## config.mk

```make
export PLATFORM = ihp-sg13g2
export DESIGN_NAME = mmio_bus
export DESIGN_NICKNAME = d
export VERILOG_FILES = /design/src/rtl/mmio_pkg.sv /design/src/rtl/mmio_timer.sv /design/src/rtl/mmio_bus.sv
export SDC_FILE = /design/constraint.sdc
export NUM_CORES = 1
export LEC_CHECK = 0
export BUFFER_PORTS_ARGS = -buffer_cell sg13g2_buf_2
export CAP_MARGIN = 20
export CORE_MARGIN = 20
export CORE_UTILIZATION = 39
export DETAILED_ROUTE_END_ITERATION = 10
export PLACE_DENSITY = 0.84
export SKIP_LAST_GASP = 1
export SLEW_MARGIN = 25
export SYNTH_ARGS = -nofsm -noshare
export SYNTH_HDL_FRONTEND = slang
export SYNTH_SLANG_ARGS = --single-unit
```

## constraint.sdc

```tcl
create_clock -name clock -period 1.8 [get_ports clock]
set_input_delay 0.18 -clock clock [delete_from_list [all_inputs] [get_ports clock]]
set_output_delay 0.18 -clock clock [all_outputs]
set_load 0.01 [all_outputs]
```

## src/rtl/mmio_pkg.sv

```systemverilog
// Shared definitions for the MMIO interconnect: FSM states, errno codes,
// the default region tag map and the latched request payload.
package mmio_pkg;

  localparam int unsigned TAG_W   = 12;
  localparam int unsigned DATA_W  = 32;
  localparam int unsigned OP_W    = 3;
  localparam int unsigned ERRNO_W = 3;
  localparam int unsigned TMO_W   = 16;
  localparam int unsigned STATE_W = 2;

  localparam logic [STATE_W-1:0] ST_IDLE   = 2'd0;
  localparam logic [STATE_W-1:0] ST_ACCESS = 2'd1;
  localparam logic [STATE_W-1:0] ST_RESP   = 2'd2;

  localparam logic [ERRNO_W-1:0] ERR_NONE          = 3'd0;
  localparam logic [ERRNO_W-1:0] ERR_INVALID_READ  = 3'd1;
  localparam logic [ERRNO_W-1:0] ERR_INVALID_WRITE = 3'd2;
  localparam logic [ERRNO_W-1:0] ERR_TIMEOUT       = 3'd3;

  // Region map of the existing system (addr[31:20]).
  localparam logic [TAG_W-1:0] TAG_DATA     = 12'h001;
  localparam logic [TAG_W-1:0] TAG_VGA_INFO = 12'h002;
  localparam logic [TAG_W-1:0] TAG_VGA_LINE = 12'h003;
  localparam logic [TAG_W-1:0] TAG_KBD_CODE = 12'h004;
  localparam logic [TAG_W-1:0] TAG_KBD_DOWN = 12'h005;
  localparam logic [TAG_W-1:0] TAG_HEX      = 12'h006;
  localparam logic [TAG_W-1:0] TAG_SW       = 12'h007;
  localparam logic [TAG_W-1:0] TAG_LED      = 12'h008;

  // Full 8-slave table in SLV_TAG packing order (entry 0 in the low bits).
  localparam logic [8*TAG_W-1:0] DEFAULT_SLV_TAGS = {
    TAG_LED, TAG_SW, TAG_HEX, TAG_KBD_DOWN,
    TAG_KBD_CODE, TAG_VGA_LINE, TAG_VGA_INFO, TAG_DATA
  };

  typedef struct packed {
    logic              we;
    logic [DATA_W-1:0] addr;
    logic [DATA_W-1:0] wdata;
    logic [OP_W-1:0]   op;
  } mmio_req_t;

  // Region tag of a byte address.
  function automatic logic [TAG_W-1:0] addr_tag(input logic [DATA_W-1:0] addr);
    return addr[DATA_W-1:DATA_W-TAG_W];
  endfunction

endpackage

```

## src/rtl/mmio_timer.sv

```systemverilog
// Free-running cycle / us / ms / s counters derived from CLK_HZ by a
// prescaler chain. Only instantiated when MMIO_TIMER_EN is defined.
module mmio_timer
  import mmio_pkg::*;
#(
  parameter int unsigned CLK_HZ = 50000000
) (
  input  logic              clock,
  input  logic              reset,
  input  logic [1:0]        sel_i,
  output logic [DATA_W-1:0] value_c
);

  localparam int unsigned   CYC_PER_US = (CLK_HZ >= 1000000) ? (CLK_HZ / 1000000) : 1;
  localparam logic [31:0]   US_LAST    = 32'(CYC_PER_US - 1);
  localparam logic [9:0]    K_LAST     = 10'd999;

  logic [31:0]       us_pre_q, us_pre_d;
  logic [9:0]        ms_pre_q, ms_pre_d, s_pre_q, s_pre_d;
  logic [DATA_W-1:0] cyc_q, cyc_d, us_q, us_d, ms_q, ms_d, sec_q, sec_d;
  logic              us_tick_c, ms_tick_c, s_tick_c;

  // Prescaler chain: each stage advances on the terminal count of the one below.
  always_comb begin
    us_tick_c = (us_pre_q == US_LAST);
    ms_tick_c = us_tick_c && (ms_pre_q == K_LAST);
    s_tick_c  = ms_tick_c && (s_pre_q == K_LAST);
    cyc_d     = cyc_q + DATA_W'(1);
    us_pre_d  = us_tick_c ? 32'd0 : us_pre_q + 32'd1;
    ms_pre_d  = ms_pre_q;
    s_pre_d   = s_pre_q;
    us_d      = us_q;
    ms_d      = ms_q;
    sec_d     = sec_q;
    if (us_tick_c) begin
      us_d     = us_q + DATA_W'(1);
      ms_pre_d = ms_tick_c ? 10'd0 : ms_pre_q + 10'd1;
    end
    if (ms_tick_c) begin
      ms_d    = ms_q + DATA_W'(1);
      s_pre_d = s_tick_c ? 10'd0 : s_pre_q + 10'd1;
    end
    if (s_tick_c) begin
      sec_d = sec_q + DATA_W'(1);
    end
  end

  // Counter state registers.
  always_ff @(posedge clock) begin
    if (reset) begin
      us_pre_q <= '0;
      ms_pre_q <= '0;
      s_pre_q  <= '0;
      cyc_q    <= '0;
      us_q     <= '0;
      ms_q     <= '0;
      sec_q    <= '0;
    end else begin
      us_pre_q <= us_pre_d;
      ms_pre_q <= ms_pre_d;
      s_pre_q  <= s_pre_d;
      cyc_q    <= cyc_d;
      us_q     <= us_d;
      ms_q     <= ms_d;
      sec_q    <= sec_d;
    end
  end

  // Read-side select by addr[3:2].
  always_comb begin
    value_c = cyc_q;
    case (sel_i)
      2'd1:    value_c = us_q;
      2'd2:    value_c = ms_q;
      2'd3:    value_c = sec_q;
      default: value_c = cyc_q;
    endcase
  end

endmodule

```

## src/rtl/mmio_bus.sv

```systemverilog
// MMIO interconnect: decodes addr[31:20] to one of NUM_SLV slaves, runs the
// valid/ready handshake with a per-access timeout, and hosts the errno
// register. Optional internal timer region: MMIO_TIMER_EN.
module mmio_bus
  import mmio_pkg::*;
#(
  parameter int unsigned             NUM_SLV   = 8,
  parameter logic [NUM_SLV*TAG_W-1:0] SLV_TAG  = '0,
  parameter logic [TAG_W-1:0]        ERR_TAG   = 12'hFFF,
  parameter int unsigned             TIMEOUT   = 255,
  parameter int unsigned             CLK_HZ    = 50000000,
  parameter logic [TAG_W-1:0]        TIMER_TAG = 12'hFFE
) (
  input  logic                        clock,
  input  logic                        reset,
  input  logic                        req_valid,
  output logic                        req_ready,
  input  logic                        req_we,
  input  logic [DATA_W-1:0]           req_addr,
  input  logic [DATA_W-1:0]           req_wdata,
  input  logic [OP_W-1:0]             req_op,
  output logic                        rsp_valid,
  output logic [DATA_W-1:0]           rsp_rdata,
  output logic                        rsp_err,
  output logic [NUM_SLV-1:0]          slv_sel,
  output logic                        slv_we,
  output logic [DATA_W-1:0]           slv_addr,
  output logic [DATA_W-1:0]           slv_wdata,
  output logic [OP_W-1:0]             slv_op,
  input  logic [NUM_SLV*DATA_W-1:0]   slv_rdata,
  input  logic [NUM_SLV-1:0]          slv_ready
);

  logic [STATE_W-1:0] state_q, state_d;
  logic               req_ready_q, req_ready_d;
  logic               rsp_valid_q, rsp_valid_d;
  logic [DATA_W-1:0]  rsp_rdata_q, rsp_rdata_d;
  logic               rsp_err_q, rsp_err_d;
  logic [NUM_SLV-1:0] sel_q, sel_d;
  logic               we_q, we_d;
  mmio_req_t          req_q, req_d;
  logic [ERRNO_W-1:0] errno_q, errno_d;
  logic [TMO_W-1:0]   cnt_q, cnt_d, cnt_inc_c;

  logic [TAG_W-1:0]   tag_c;
  logic               slv_hit_c;
  logic [NUM_SLV-1:0] slv_onehot_c;
  logic               sel_ready_c;
  logic [DATA_W-1:0]  sel_rdata_c;
  logic [DATA_W-1:0]  timer_value_c;

`ifdef MMIO_TIMER_EN
  mmio_timer #(.CLK_HZ(CLK_HZ)) u_timer (
    .clock   (clock),
    .reset   (reset),
    .sel_i   (req_addr[3:2]),
    .value_c (timer_value_c)
  );
`else
  // Timer configuration has no effect in this build; TIMER_TAG is a plain miss.
  logic unused_timer_cfg;
  assign timer_value_c    = '0;
  assign unused_timer_cfg = ^{32'(CLK_HZ), TIMER_TAG, timer_value_c};
`endif

  // Tag decode against the slave table; lowest matching index wins.
  always_comb begin
    tag_c        = addr_tag(req_addr);
    slv_hit_c    = 1'b0;
    slv_onehot_c = '0;
    for (int unsigned i = 0; i < NUM_SLV; i++) begin
      if (!slv_hit_c && (tag_c == SLV_TAG[i*TAG_W +: TAG_W])) begin
        slv_hit_c       = 1'b1;
        slv_onehot_c[i] = 1'b1;
      end
    end
  end

  // Completion and read data of the currently selected slave only.
  always_comb begin
    sel_ready_c = |(slv_ready & sel_q);
    sel_rdata_c = '0;
    for (int unsigned i = 0; i < NUM_SLV; i++) begin
      if (sel_q[i]) begin
        sel_rdata_c = sel_rdata_c | slv_rdata[i*DATA_W +: DATA_W];
      end
    end
  end

  // Next-state and output logic of the IDLE / ACCESS / RESP sequencer.
  always_comb begin
    state_d     = state_q;
    req_ready_d = req_ready_q;
    rsp_valid_d = 1'b0;
    rsp_rdata_d = rsp_rdata_q;
    rsp_err_d   = rsp_err_q;
    sel_d       = sel_q;
    we_d        = we_q;
    req_d       = req_q;
    errno_d     = errno_q;
    cnt_inc_c   = cnt_q + TMO_W'(1);
    cnt_d       = cnt_q;

    case (state_q)
      ST_IDLE: begin
        req_ready_d = 1'b1;
        if (req_valid) begin
          req_d       = '{we: req_we, addr: req_addr, wdata: req_wdata, op: req_op};
          req_ready_d = 1'b0;
          if (slv_hit_c) begin
            state_d = ST_ACCESS;
            sel_d   = slv_onehot_c;
            we_d    = req_we;
            cnt_d   = '0;
          end else if (tag_c == ERR_TAG) begin
            state_d     = ST_RESP;
            rsp_valid_d = 1'b1;
            rsp_err_d   = 1'b0;
            if (req_we) begin
              errno_d     = req_wdata[ERRNO_W-1:0];
              rsp_rdata_d = '0;
            end else begin
              rsp_rdata_d = DATA_W'(errno_q);
            end
`ifdef MMIO_TIMER_EN
          end else if (tag_c == TIMER_TAG) begin
            state_d     = ST_RESP;
            rsp_valid_d = 1'b1;
            if (req_we) begin
              errno_d     = ERR_INVALID_WRITE;
              rsp_err_d   = 1'b1;
              rsp_rdata_d = '0;
            end else begin
              rsp_err_d   = 1'b0;
              rsp_rdata_d = timer_value_c;
            end
`endif
          end else begin
            state_d     = ST_RESP;
            rsp_valid_d = 1'b1;
            rsp_err_d   = 1'b1;
            rsp_rdata_d = '0;
            errno_d     = req_we ? ERR_INVALID_WRITE : ERR_INVALID_READ;
          end
        end
      end

      ST_ACCESS: begin
        req_ready_d = 1'b0;
        if (sel_ready_c) begin
          state_d     = ST_RESP;
          rsp_valid_d = 1'b1;
          rsp_err_d   = 1'b0;
          rsp_rdata_d = req_q.we ? '0 : sel_rdata_c;
          sel_d       = '0;
          we_d        = 1'b0;
        end else if (cnt_inc_c == TMO_W'(TIMEOUT)) begin
          state_d     = ST_RESP;
          rsp_valid_d = 1'b1;
          rsp_err_d   = 1'b1;
          rsp_rdata_d = '0;
          errno_d     = ERR_TIMEOUT;
          sel_d       = '0;
          we_d        = 1'b0;
        end else begin
          cnt_d = cnt_inc_c;
        end
      end

      ST_RESP: begin
        state_d     = ST_IDLE;
        req_ready_d = 1'b1;
      end

      default: begin
        state_d     = ST_IDLE;
        req_ready_d = 1'b1;
        sel_d       = '0;
        we_d        = 1'b0;
      end
    endcase
  end

  // State and output registers; synchronous reset.
  always_ff @(posedge clock) begin
    if (reset) begin
      state_q     <= ST_IDLE;
      req_ready_q <= 1'b1;
      rsp_valid_q <= 1'b0;
      rsp_rdata_q <= '0;
      rsp_err_q   <= 1'b0;
      sel_q       <= '0;
      we_q        <= 1'b0;
      req_q       <= '0;
      errno_q     <= ERR_NONE;
      cnt_q       <= '0;
    end else begin
      state_q     <= state_d;
      req_ready_q <= req_ready_d;
      rsp_valid_q <= rsp_valid_d;
      rsp_rdata_q <= rsp_rdata_d;
      rsp_err_q   <= rsp_err_d;
      sel_q       <= sel_d;
      we_q        <= we_d;
      req_q       <= req_d;
      errno_q     <= errno_d;
      cnt_q       <= cnt_d;
    end
  end

  assign req_ready = req_ready_q;
  assign rsp_valid = rsp_valid_q;
  assign rsp_rdata = rsp_rdata_q;
  assign rsp_err   = rsp_err_q;
  assign slv_sel   = sel_q;
  assign slv_we    = we_q;
  assign slv_addr  = req_q.addr;
  assign slv_wdata = req_q.wdata;
  assign slv_op    = req_q.op;

endmodule

```

## ihp-sg13g2_excerpts/config.mk

```make
# Some lines of ihp-sg13g2/config.mk
# A value set with ?= is a default, which the design's own settings replace.
export DONT_USE_CELLS += \
sg13g2_lgcp_1 \
sg13g2_sighold \
sg13g2_slgcp_1 \
sg13g2_dfrbp_2
export IO_PLACER_V ?= Metal2
export IO_PLACER_H ?= Metal3
export MIN_ROUTING_LAYER    ?= Metal2
export MAX_ROUTING_LAYER    ?= Metal5
```

## ihp-sg13g2_excerpts/tech.lef

```lef
# Some lines of ihp-sg13g2/lef/sg13g2_tech.lef
LAYER Metal1
  TYPE ROUTING ;
  DIRECTION HORIZONTAL ;
  PITCH 0.42 ;
  WIDTH 0.16 ;
END Metal1
LAYER Metal2
  TYPE ROUTING ;
  DIRECTION VERTICAL ;
  PITCH 0.48 ;
  WIDTH 0.20 ;
END Metal2
LAYER Metal3
  TYPE ROUTING ;
  DIRECTION HORIZONTAL ;
  PITCH 0.42 ;
  WIDTH 0.20 ;
END Metal3
LAYER Metal4
  TYPE ROUTING ;
  DIRECTION VERTICAL ;
  PITCH 0.48 ;
  WIDTH 0.20 ;
END Metal4
LAYER Metal5
  TYPE ROUTING ;
  DIRECTION HORIZONTAL ;
  PITCH 0.42 ;
  WIDTH 0.20 ;
END Metal5
# Some lines of ihp-sg13g2/lef/sg13g2_stdcell.lef
SITE CoreSite
  CLASS CORE ;
  SIZE 0.48 BY 3.78 ;
END CoreSite
```

## ihp-sg13g2_excerpts/setRC.tcl

```tcl
# Some lines of ihp-sg13g2/setRC.tcl
# Resistance in kohm and capacitance in pF, per um of wire. Final timing uses extracted values instead.
set_layer_rc -layer Metal2 -resistance 2.53519E-03 -capacitance 1.69121E-04
set_layer_rc -layer Metal3 -resistance 1.54329E-03 -capacitance 1.82832E-04
set_layer_rc -layer Metal4 -resistance 6.31424E-04 -capacitance 1.66454E-04
set_layer_rc -layer Metal5 -resistance 6.84051E-04 -capacitance 8.57431E-05
set_wire_rc -signal -resistance 2.07259E-03 -capacitance 1.73072E-04
set_wire_rc -clock -resistance 2.48603E-03 -capacitance 1.44812E-04
```

## ihp-sg13g2_excerpts/cells.lib

```liberty
/* Excerpt of the cell library that the flow read, with its values unchanged. It holds, for a
   selection of cell families, the type with the most instances after synthesis. Some cells of the
   worst setup path after synthesis are included. Some of that path's arcs have their delay table,
   in full. Of an arc's conditions, only those that set its delay on the path are kept. Further
   tables are examples, with their first few index points only. Other cells, attributes and tables
   are omitted. */
/* ihp-sg13g2/lib/sg13g2_stdcell_typ_1p20V_25C.lib */
library (sg13g2_stdcell_typ_1p20V_25C) {
  delay_model : table_lookup;
  capacitive_load_unit (1,pf);
  leakage_power_unit : "1pW";
  time_unit : "1ns";
  voltage_unit : "1V";
  nom_temperature : 25;
  nom_voltage : 1.2;
  operating_conditions (sg13g2_stdcell_typ_1p20V_25C) {
    process : 1;
    temperature : 25;
    voltage : 1.2;
  }
  lu_table_template (TIMING_DELAY_7x7ds1) {
    variable_1 : input_net_transition;
    variable_2 : total_output_net_capacitance;
  }
  power_lut_template (passive_POWER_7x1ds1) {
    variable_1 : input_transition_time;
  }
  cell (sg13g2_a21o_2) {
    area : 14.5152;
    pin (X) {
      direction : "output";
      function : "((A1*A2)+B1)";
      max_capacitance : 0.6;
      timing () {
        related_pin : "A1";
        timing_sense : positive_unate;
        timing_type : combinational;
        when : "!B1";
        cell_fall (TIMING_DELAY_7x7ds1) {
          index_1 ("0.0186, 0.0966, 0.174, 0.3294, 0.6408, 1.263, 2.5074");
          index_2 ("0.001, 0.0468, 0.078, 0.1296, 0.216, 0.36, 0.6");
          values ( \
            "0.116168, 0.192407, 0.229488, 0.288029, 0.384164, 0.543484, 0.80847", \
            "0.146876, 0.22352, 0.260912, 0.319453, 0.415567, 0.576012, 0.84003", \
            "0.169711, 0.247857, 0.285371, 0.344156, 0.440368, 0.599791, 0.864857", \
            "0.205754, 0.287643, 0.325571, 0.384699, 0.480992, 0.640391, 0.905415", \
            "0.256918, 0.346314, 0.385336, 0.444917, 0.541327, 0.700833, 0.966044", \
            "0.324614, 0.427211, 0.469355, 0.530949, 0.627191, 0.786319, 1.05097", \
            "0.416294, 0.53964, 0.586544, 0.653373, 0.752429, 0.912478, 1.17771" \
          );
        }
      }
    }
    pin (A1) {
      direction : "input";
      capacitance : 0.00289873;
      rise_capacitance : 0.00286464;
      fall_capacitance : 0.00293283;
    }
    pin (A2) {
      direction : "input";
      capacitance : 0.00289238;
      rise_capacitance : 0.00291945;
      fall_capacitance : 0.00286531;
    }
    pin (B1) {
      direction : "input";
      capacitance : 0.00274853;
      rise_capacitance : 0.00279527;
      fall_capacitance : 0.00270179;
    }
  }
  cell (sg13g2_a21oi_1) {
    area : 9.072;
    cell_leakage_power : 114.477;
    pin (Y) {
      direction : "output";
      function : "!((A1*A2)+B1)";
      max_capacitance : 0.3;
    }
    pin (A1) {
      direction : "input";
      capacitance : 0.00301392;
      rise_capacitance : 0.00298592;
      fall_capacitance : 0.00304192;
    }
    pin (A2) {
      direction : "input";
      capacitance : 0.00304949;
      rise_capacitance : 0.00309582;
      fall_capacitance : 0.00300316;
    }
    pin (B1) {
      direction : "input";
      capacitance : 0.00287829;
      rise_capacitance : 0.0029488;
      fall_capacitance : 0.00280779;
    }
  }
  cell (sg13g2_buf_1) {
    area : 7.2576;
    cell_leakage_power : 110.317;
    pin (X) {
      direction : "output";
      function : "A";
      max_capacitance : 0.3;
    }
    pin (A) {
      direction : "input";
      capacitance : 0.00226339;
      rise_capacitance : 0.00229273;
      fall_capacitance : 0.00223405;
    }
  }
  cell (sg13g2_dfrbpq_1) {
    area : 48.9888;
    cell_leakage_power : 510.516;
    pin (Q) {
      direction : "output";
      function : "IQ";
      max_capacitance : 0.3;
      timing () {
        related_pin : "CLK";
        timing_sense : non_unate;
        timing_type : rising_edge;
        cell_rise (TIMING_DELAY_7x7ds1) {
          index_1 ("0.0186, 0.0966, 0.174, 0.3294, 0.6408, 1.263, 2.5074");
          index_2 ("0.001, 0.0234, 0.039, 0.0648, 0.108, 0.18, 0.3");
          values ( \
            "0.156312, 0.221556, 0.264872, 0.336742, 0.456284, 0.655461, 0.98727", \
            "0.193883, 0.259702, 0.303134, 0.374646, 0.494267, 0.693571, 1.02603", \
            "0.219552, 0.28525, 0.328671, 0.400172, 0.519756, 0.718981, 1.05283", \
            "0.258003, 0.323679, 0.367198, 0.438686, 0.558207, 0.75734, 1.0894", \
            "0.313349, 0.378983, 0.422406, 0.494019, 0.613563, 0.812697, 1.14462", \
            "0.389671, 0.455303, 0.498808, 0.570266, 0.689911, 0.889149, 1.22102", \
            "0.492522, 0.55849, 0.601935, 0.673454, 0.793027, 0.992345, 1.32417" \
          );
        }
      }
    }
    pin (CLK) {
      direction : "input";
      capacitance : 0.00276968;
      rise_capacitance : 0.00296935;
      fall_capacitance : 0.00253673;
      internal_power () {
        rise_power (passive_POWER_7x1ds1) {
          index_1 ("0.0186, 0.0966");
          values ( \
            "0.0110468, 0.0106605" \
          );
        }
      }
    }
    pin (D) {
      direction : "input";
      capacitance : 0.00141962;
      rise_capacitance : 0.00140953;
      fall_capacitance : 0.00142972;
    }
    pin (RESET_B) {
      direction : "input";
      capacitance : 0.00508666;
      rise_capacitance : 0.00509659;
      fall_capacitance : 0.00507838;
    }
    ff (IQ,IQN) {
      clear : "RESET_B'";
      clocked_on : "CLK";
      next_state : "D";
    }
  }
  cell (sg13g2_nand2_1) {
    area : 7.2576;
    cell_leakage_power : 81.2456;
    pin (Y) {
      direction : "output";
      function : "!(A*B)";
      max_capacitance : 0.3;
    }
    pin (A) {
      direction : "input";
      capacitance : 0.00288593;
      rise_capacitance : 0.00292764;
      fall_capacitance : 0.00284422;
    }
    pin (B) {
      direction : "input";
      capacitance : 0.00297812;
      rise_capacitance : 0.00309603;
      fall_capacitance : 0.0028602;
    }
  }
  cell (sg13g2_o21ai_1) {
    area : 9.072;
    cell_leakage_power : 126.64;
    pin (Y) {
      direction : "output";
      function : "!((A1+A2)*B1)";
      max_capacitance : 0.3;
    }
    pin (A1) {
      direction : "input";
      capacitance : 0.00337155;
      rise_capacitance : 0.00346418;
      fall_capacitance : 0.00327892;
    }
    pin (A2) {
      direction : "input";
      capacitance : 0.0033406;
      rise_capacitance : 0.00352754;
      fall_capacitance : 0.00315366;
    }
    pin (B1) {
      direction : "input";
      capacitance : 0.00320963;
      rise_capacitance : 0.00329962;
      fall_capacitance : 0.00311964;
    }
  }
}
```

Word-level counts from Yosys, hierarchy flattened
Cells that the tools add are included.
{ "word_totals": {"in_bits": 335, "ff_bits": 133, "elab_cells": 131} }
{ "op_classes": {"n_bitwise": 9, "n_mux": 72, "n_eq_ne": 12, "addsub": 1, "n_reduce_logical": 24} }
{ "op_table": {"columns": ["cell", "count"], "rows": [
  ["2-to-1 mux 32 bit", 14],
  ["bitwise OR 32 bit", 7],
  ["2-to-1 mux 16 bit", 4],
  ["one-hot mux 32 bit (2 select lines)", 1],
  ["2-to-1 mux 8 bit", 4],
  ["one-hot mux 16 bit (2 select lines)", 1],
  ["2-to-1 mux 1 bit", 29],
  ["one-hot mux 8 bit (3 select lines)", 1],
  ["2-to-1 mux 3 bit", 7],
  ["adder 16 x 1 -> 16 bit, second input constant", 1],
  ["equality test 16 x 8 -> 1 bit, second input constant", 1],
  ["equality test 12 bit, second input constant", 1],
  ["zero test 12 bit", 1],
  ["inequality test 2 bit, second input constant", 6],
  ["2-to-1 mux 2 bit", 5],
  ["AND 8 bit", 1],
  ["AND reduction 4 bit", 2],
  ["OR reduction 8 bit", 1],
  ["logical AND 1 bit", 7],
  ["zero test 1 bit", 7],
  ["inequality test 3 bit, second input constant", 2],
  ["one-hot mux 1 bit (2 select lines)", 3],
  ["one-hot mux 3 bit (2 select lines)", 1],
  ["AND reduction 6 bit", 1],
  ["9 further kinds", 10]
]} }

Depth between registers and ports, before layout
{ "logic_depth": {"word_depth": 26, "ltp_mapped": 11, "depth_no_buf": 6} }

Worst setup path before layout
No wires, ideal clock.
{ "synth_path": {"kind": "register -> register", "start": "reg cnt_q[4]", "end": "reg rsp_rdata_q[10], in the netlist rsp_rdata[10]", "period_less_slack_ns": 1.607, "path_buffers": 4, "setup_slack_ns": 0.193, "setup_time_ns": 0.126, "stages_incl_launch_ff": 11, "arrival_ns": 1.481, "cell_sequence": "dfrbpq_1 -> nand4_1 -> nor4_2 -> buf_8 -> mux2_2 -> a21o_2 -> buf_8 -> nand2b_2 -> buf_8 -> buf_16 -> o21ai_1"} }
{ "synth_between": {"elab_chain_cells": 4} }
{ "synth_lines": {"columns": ["item", "line", "text"], "rows": [
  ["start: declaration", "mmio_bus.sv:43", "logic [TMO_W-1:0] cnt_q, cnt_d, cnt_inc_c;"],
  ["start signal: assignment", "mmio_bus.sv:207", "cnt_q <= cnt_d;"],
  ["adder 16 x 1 -> 16 bit", "mmio_bus.sv:101", "cnt_inc_c = cnt_q + TMO_W'(1);"],
  ["equality test 16 x 8 -> 1 bit", "mmio_bus.sv:157", "end else if (cnt_inc_c == TMO_W'(TIMEOUT)) begin"],
  ["inequality test 3 bit (no source line)", null, null],
  ["AND reduction 4 bit (no source line)", null, null],
  ["end signal: assignment", "mmio_bus.sv:201", "rsp_rdata_q <= rsp_rdata_d;"],
  ["end: declaration", "mmio_bus.sv:37", "logic [DATA_W-1:0] rsp_rdata_q, rsp_rdata_d;"]
]} }
Every way passes these cells.
A chain may end at the register's enable or synchronous reset.

Final worst setup path
{ "layout_path": {"start": "reg cnt_q[4]", "end": "reg rsp_rdata_q[11], in the netlist rsp_rdata[11]"} }
The elaborated chain is that of the path after synthesis.

Use of the excerpt's cells after synthesis
{ "synth_cell_usage": {"columns": ["lib_cell", "count", "total_area_um2"], "rows": [
  ["nand2_1", 177, 1284.6],
  ["dfrbpq_1", 126, 6172.6],
  ["buf_1", 110, 798.3],
  ["a21oi_1", 84, 762.0],
  ["o21ai_1", 59, 535.2],
  ["a21o_2", 1, 14.5],
  ["other types (28)", 153, 1482.2],
  ["all cells", 710, 11049.5]
]} }

Worst setup path after synthesis, arc by arc
No wires, ideal clock.
{ "synth_launch": {"kind": "register -> register", "launch_clk_at_ns": 0.0000} }
{ "synth_path_arcs": {"columns": ["lib_cell", "pins", "edges", "input_slew_ns", "fanout", "output_load_pF", "arc_delay_ns"], "rows": [
  ["dfrbpq_1", "CLK to Q", "rise to rise", 0.0000, 5, 0.0148, 0.1874],
  ["nand4_1", "C to Y", "rise to fall", 0.0701, 5, 0.0173, 0.2278],
  ["nor4_2", "B to Y", "fall to rise", 0.2222, 1, 0.0087, 0.2035],
  ["buf_8", "A to X", "rise to rise", 0.1478, 9, 0.0316, 0.1223],
  ["mux2_2", "S to X", "rise to fall", 0.0350, 2, 0.0058, 0.1752],
  ["a21o_2", "A1 to X", "fall to fall", 0.0409, 1, 0.0084, 0.1373],
  ["buf_8", "A to X", "fall to fall", 0.0389, 9, 0.0245, 0.0810],
  ["nand2b_2", "A_N to Y", "fall to fall", 0.0254, 2, 0.0120, 0.1125],
  ["buf_8", "A to X", "fall to fall", 0.0530, 10, 0.0452, 0.0951],
  ["buf_16", "A to X", "fall to fall", 0.0333, 10, 0.0315, 0.0756],
  ["o21ai_1", "A2 to Y", "fall to rise", 0.0224, 1, 0.0014, 0.0628]
]} }
{ "synth_path_end": {"arrival_ns": 1.4806, "t_required_ns": 1.6740, "setup_slack_ns": 0.1934} }

==> parameters.txt <==
Parameter                              Value

Critical path
  Start-to-end type of the worst setup path    reg2reg
  Crit-path max FO    8
  Critical path endpoint category    register
  Arrival time reported for the critical path endpoint    1.88 ns
  Startpoint type of the worst setup path    register
  Required time of the worst setup path    2.01 ns
  Worst-case reg-to-reg path depth    7

Logic synthesis
  Cell accounting for the most synthesized area    sg13g2_dfrbpq_1
  Synth top area share    55.9%
  Synthesized area    0.0110 mm²
  Post-synthesis sequential area ratio    55.9%
  Cell types with the largest area share after synthesis    sg13g2_dfrbpq_1 (56%), sg13g2_nand2_1 (12%), sg13g2_buf_1 (7.2%)
  Largest family of logic cells by synthesized area    simple AND/OR/NAND/NOR gates
  Xor/xnor cell area share of the yosys netlist    0%
  Post-synthesis mux area share    0.361%
  Area fraction in and, or, nand and nor cells after synthesis    between 20% and 30%
  Synth warn    1
  Count leader, synth    sg13g2_nand2_1
  Avg Inst Size Synth    between 15 and 20 µm²
  Number of distinct library cells after synthesis    34
  Commonest cells post-synth    sg13g2_nand2_1 (177), sg13g2_dfrbpq_1 (126), sg13g2_buf_1 (110)
  Main synth FF type    sg13g2_dfrbpq_1
  Post-synthesis sequential element count    126
  Post-synthesis compound-gate area fraction    around 13%
  Number of instances in the synthesized netlist    710

STA
  Least-Margin Pin Slew    0.336 ns
  Setup tns final    0 ns
  Worst relative slew slack    86.6%
  Final count of hold timing violations    0
  Setup-failing EPs final    0
  Worst Clk Skew    0.00743 ns
  Number of max-fanout violations in the final report    1
  Final critical-path required period    1.67 ns
  Crit share post-route    92.5%
  Setup repair after global routing missed its margin    no
  Maximum clock rate    600 MHz
  Max Slew Vio Count    0

Clock network
  Number of clock sinks    126
  Insertion delay to the later sink of the worst-skew pair    0.37 ns
  Maximum level of the CTS H-tree    5
  Number of buffers inserted during clock tree synthesis    49
  Clock transition at the register clock pins on the worst setup and hold paths after CTS    ~0.02 ns
  CTS tree    done
  Maximum clock path buffer count    3
  CTS root buffer    sg13g2_buf_8

Global route
  Wire length of the first global-routing pass    44600 µm
  Number of antenna violations at the first check in global routing    0
  Maximum number of pins on one net before global-route repair    17
  Metal2 global-route usage    23.3%
  Layer with the highest usage    Metal2
  Total grt overflow    0
  Vias in the first global route    roughly 6000
  Metal3 Resource Use GR    around 14%
  Global-route track usage on Metal4    0.568%
  Global routing usage summed across all routing layers    9.26%

Final layout
  Final net count    1465
  Fraction of layout instances using a drive strength above 1    between 20% and 30%
  Number of antenna repair diodes    0
  Number of fill cells    1366
  Area growth from synthesis to final layout    48.1%
  Post-layout util    59.9%

Route
  DR iter-0 viols    251
  Vias post-DR    6017
  Detailed-routing iteration count for the pre-antenna-repair pass    4
  Remaining number of nets flagged by the antenna check after routing    0
  Ratio of routed vias to standard cells    roughly 5.3
  Remaining design rule violation count    0
  Drt wl/cell    26.9 µm
  WL final    about 30000 µm

Pwr
  Leakage power figure    0.822 µW
  Max VDD drop    around 12 mV
  Power density over the cells    500 mW/mm²

Min path
  Worst Hold Depth    3
  Path type of the worst min-delay path    in2reg

Floorplan
  Tapcell Cnt    0
  Floorplan die width    208 µm
  Num ports    ~450
  Vertical die dimension    208 µm
  Core area    about 0.027 mm²
  Initial standard-cell utilization of the core    40.5%
  Die footprint    0.0434 mm²
  Num rows    43

Place
  Port bufs    207
  Post-DP HPWL    20800 µm
  Routability cong.    0.563

Outcome
  Outcome    complete, but fails checks
  Violations in the final reports    max-fanout violations

Job
  MaxCap Viol Count    0
[stage by stage]
step | cell area [µm²] | hold slack [ns] | power, µW | setup slack (ns) | cells
3_3_place_gp | 13300 | 0.282 | 4350 | 0.0908 | 984
6_report | 16400 | 0.0248 | 8180 | 0.134 | 1130
3_5_place_dp | 13300 | 0.284 | 4360 | 0.0415 | 984
5_1_grt | 16400 | 0.00692 | 8410 | 0.0347 | 1130
4_1_cts | 16300 | 0.00184 | 8180 | 0.0512 | 1128
2_1_floorplan | 12000 | 0.267 | 4180 | 0.193 | 841
[critical path: stages (launching register included)]
cell,delay (ns)
sg13g2_dfrbpq_1,0.21
sg13g2_nand4_1,0.19
sg13g2_nor4_2,0.21
sg13g2_mux2_2,0.24
sg13g2_a21o_2,0.14
sg13g2_nand2b_2,0.21
sg13g2_buf_2,0.17
sg13g2_o21ai_1,0.15
[metal layers]
layer | vias to the layer above | routed length (µm)
Metal5 | - | 59
Metal4 | 2 | 1370
Metal3 | 199 | 13300
Metal2 | 2756 | 15700
Metal1 | 3060 | -
[layout by cell type, fill, tap and decap left out]
| master | synthesis | final |
|---|---|---|
| sg13g2_nor4_1 | 5 | 5 |
| sg13g2_buf_2 | 3 | 210 |
| sg13g2_nand2b_1 | 3 | 3 |
| sg13g2_and4_1 | 1 | 1 |
| sg13g2_nor4_2 | 2 | 2 |
| sg13g2_buf_1 | 110 | 53 |
| sg13g2_nand2_2 | 1 | 1 |
| sg13g2_nand3_1 | 6 | 6 |
| sg13g2_nand2_1 | 177 | 177 |
| sg13g2_nor3_1 | 8 | 8 |
| sg13g2_o21ai_1 | 59 | 59 |
| sg13g2_a221oi_1 | 4 | 4 |
| sg13g2_tielo | 1 | 7 |
| sg13g2_nor2_1 | 22 | 22 |
| sg13g2_or2_1 | 2 | 2 |
| sg13g2_tiehi | 1 | 126 |
| sg13g2_nand3b_1 | 7 | 7 |
| sg13g2_buf_16 | 1 | 16 |
| sg13g2_and2_1 | 16 | 16 |
| sg13g2_nor3_2 | 1 | 1 |
| sg13g2_a21o_2 | 1 | 1 |
| sg13g2_dlygate4sd3_1 | 0 | 94 |
| sg13g2_mux2_2 | 2 | 2 |
| sg13g2_buf_8 | 3 | 33 |
| sg13g2_a22oi_1 | 4 | 4 |
| sg13g2_inv_1 | 36 | 38 |
| sg13g2_or3_1 | 3 | 3 |
| sg13g2_nand2b_2 | 1 | 1 |
| sg13g2_or4_1 | 1 | 1 |
| sg13g2_dfrbpq_1 | 126 | 126 |
| sg13g2_and3_1 | 4 | 4 |
| sg13g2_nor2b_1 | 4 | 4 |
| sg13g2_nand4_1 | 9 | 9 |
| sg13g2_a21oi_1 | 84 | 84 |
[layout make-up]
cell class | count | area, µm² | share of cell area [%]
Clock buffer | 49 | 1500 | 9.19
Multi-Input combinational cell | 427 | 3700 | 22.6
Tie cell | 133 | 965 | 5.90
Timing Repair Buffer | 357 | 3820 | 23.4
Sequential cell | 126 | 6170 | 37.7
Inverter | 36 | 196 | 1.20
Clock inverter | 2 | 10.9 | 0.0665
[logic make-up after synthesis]
logic type | after synthesis
DFF | 126
muxes | 2
AOI/OAI and AO/OA | 152
and+or+nand+nor | 273
buffers and inverters | 155
other | 2
[power breakdown]
group	total (µW)	internal, µW	switching, µW
sequential	3940	3910	33.6
clock	3700	2630	1070
combinational	536	270	266
[path summary, 6_finish.rpt]
path                               startpoint       endpoint  slack (ns)
worst max-delay path                 cnt_q[4]  rsp_rdata[11]        0.13
worst max register to register       cnt_q[4]  rsp_rdata[11]        0.13
worst min-delay path             req_wdata[2]   slv_wdata[2]        0.02
worst min register to register  rsp_rdata[31]  rsp_rdata[31]        0.30
[flip-flops by register name (all words and copies together), names as in the netlist]
name	flops
slv_we	1
req_ready	1
req_q	1
slv_addr	32
rsp_err	1
errno_q	3
cnt_q	16
slv_op	3
state_q	2
rsp_valid	1
rsp_rdata	32
slv_sel	1
slv_wdata	32
[timing repair]
| action | 4_1_cts | 5_1_grt |
|---|---|---|
| setup buffers | 0 | 1 |
| resized for setup | 0 | 1 |
| endpoints found under the setup margin | 0 | 10 |
| hold buffers | 93 | 1 |
| endpoints found under the hold margin | 93 | 1 |
(Power assumes the default switching activity.)
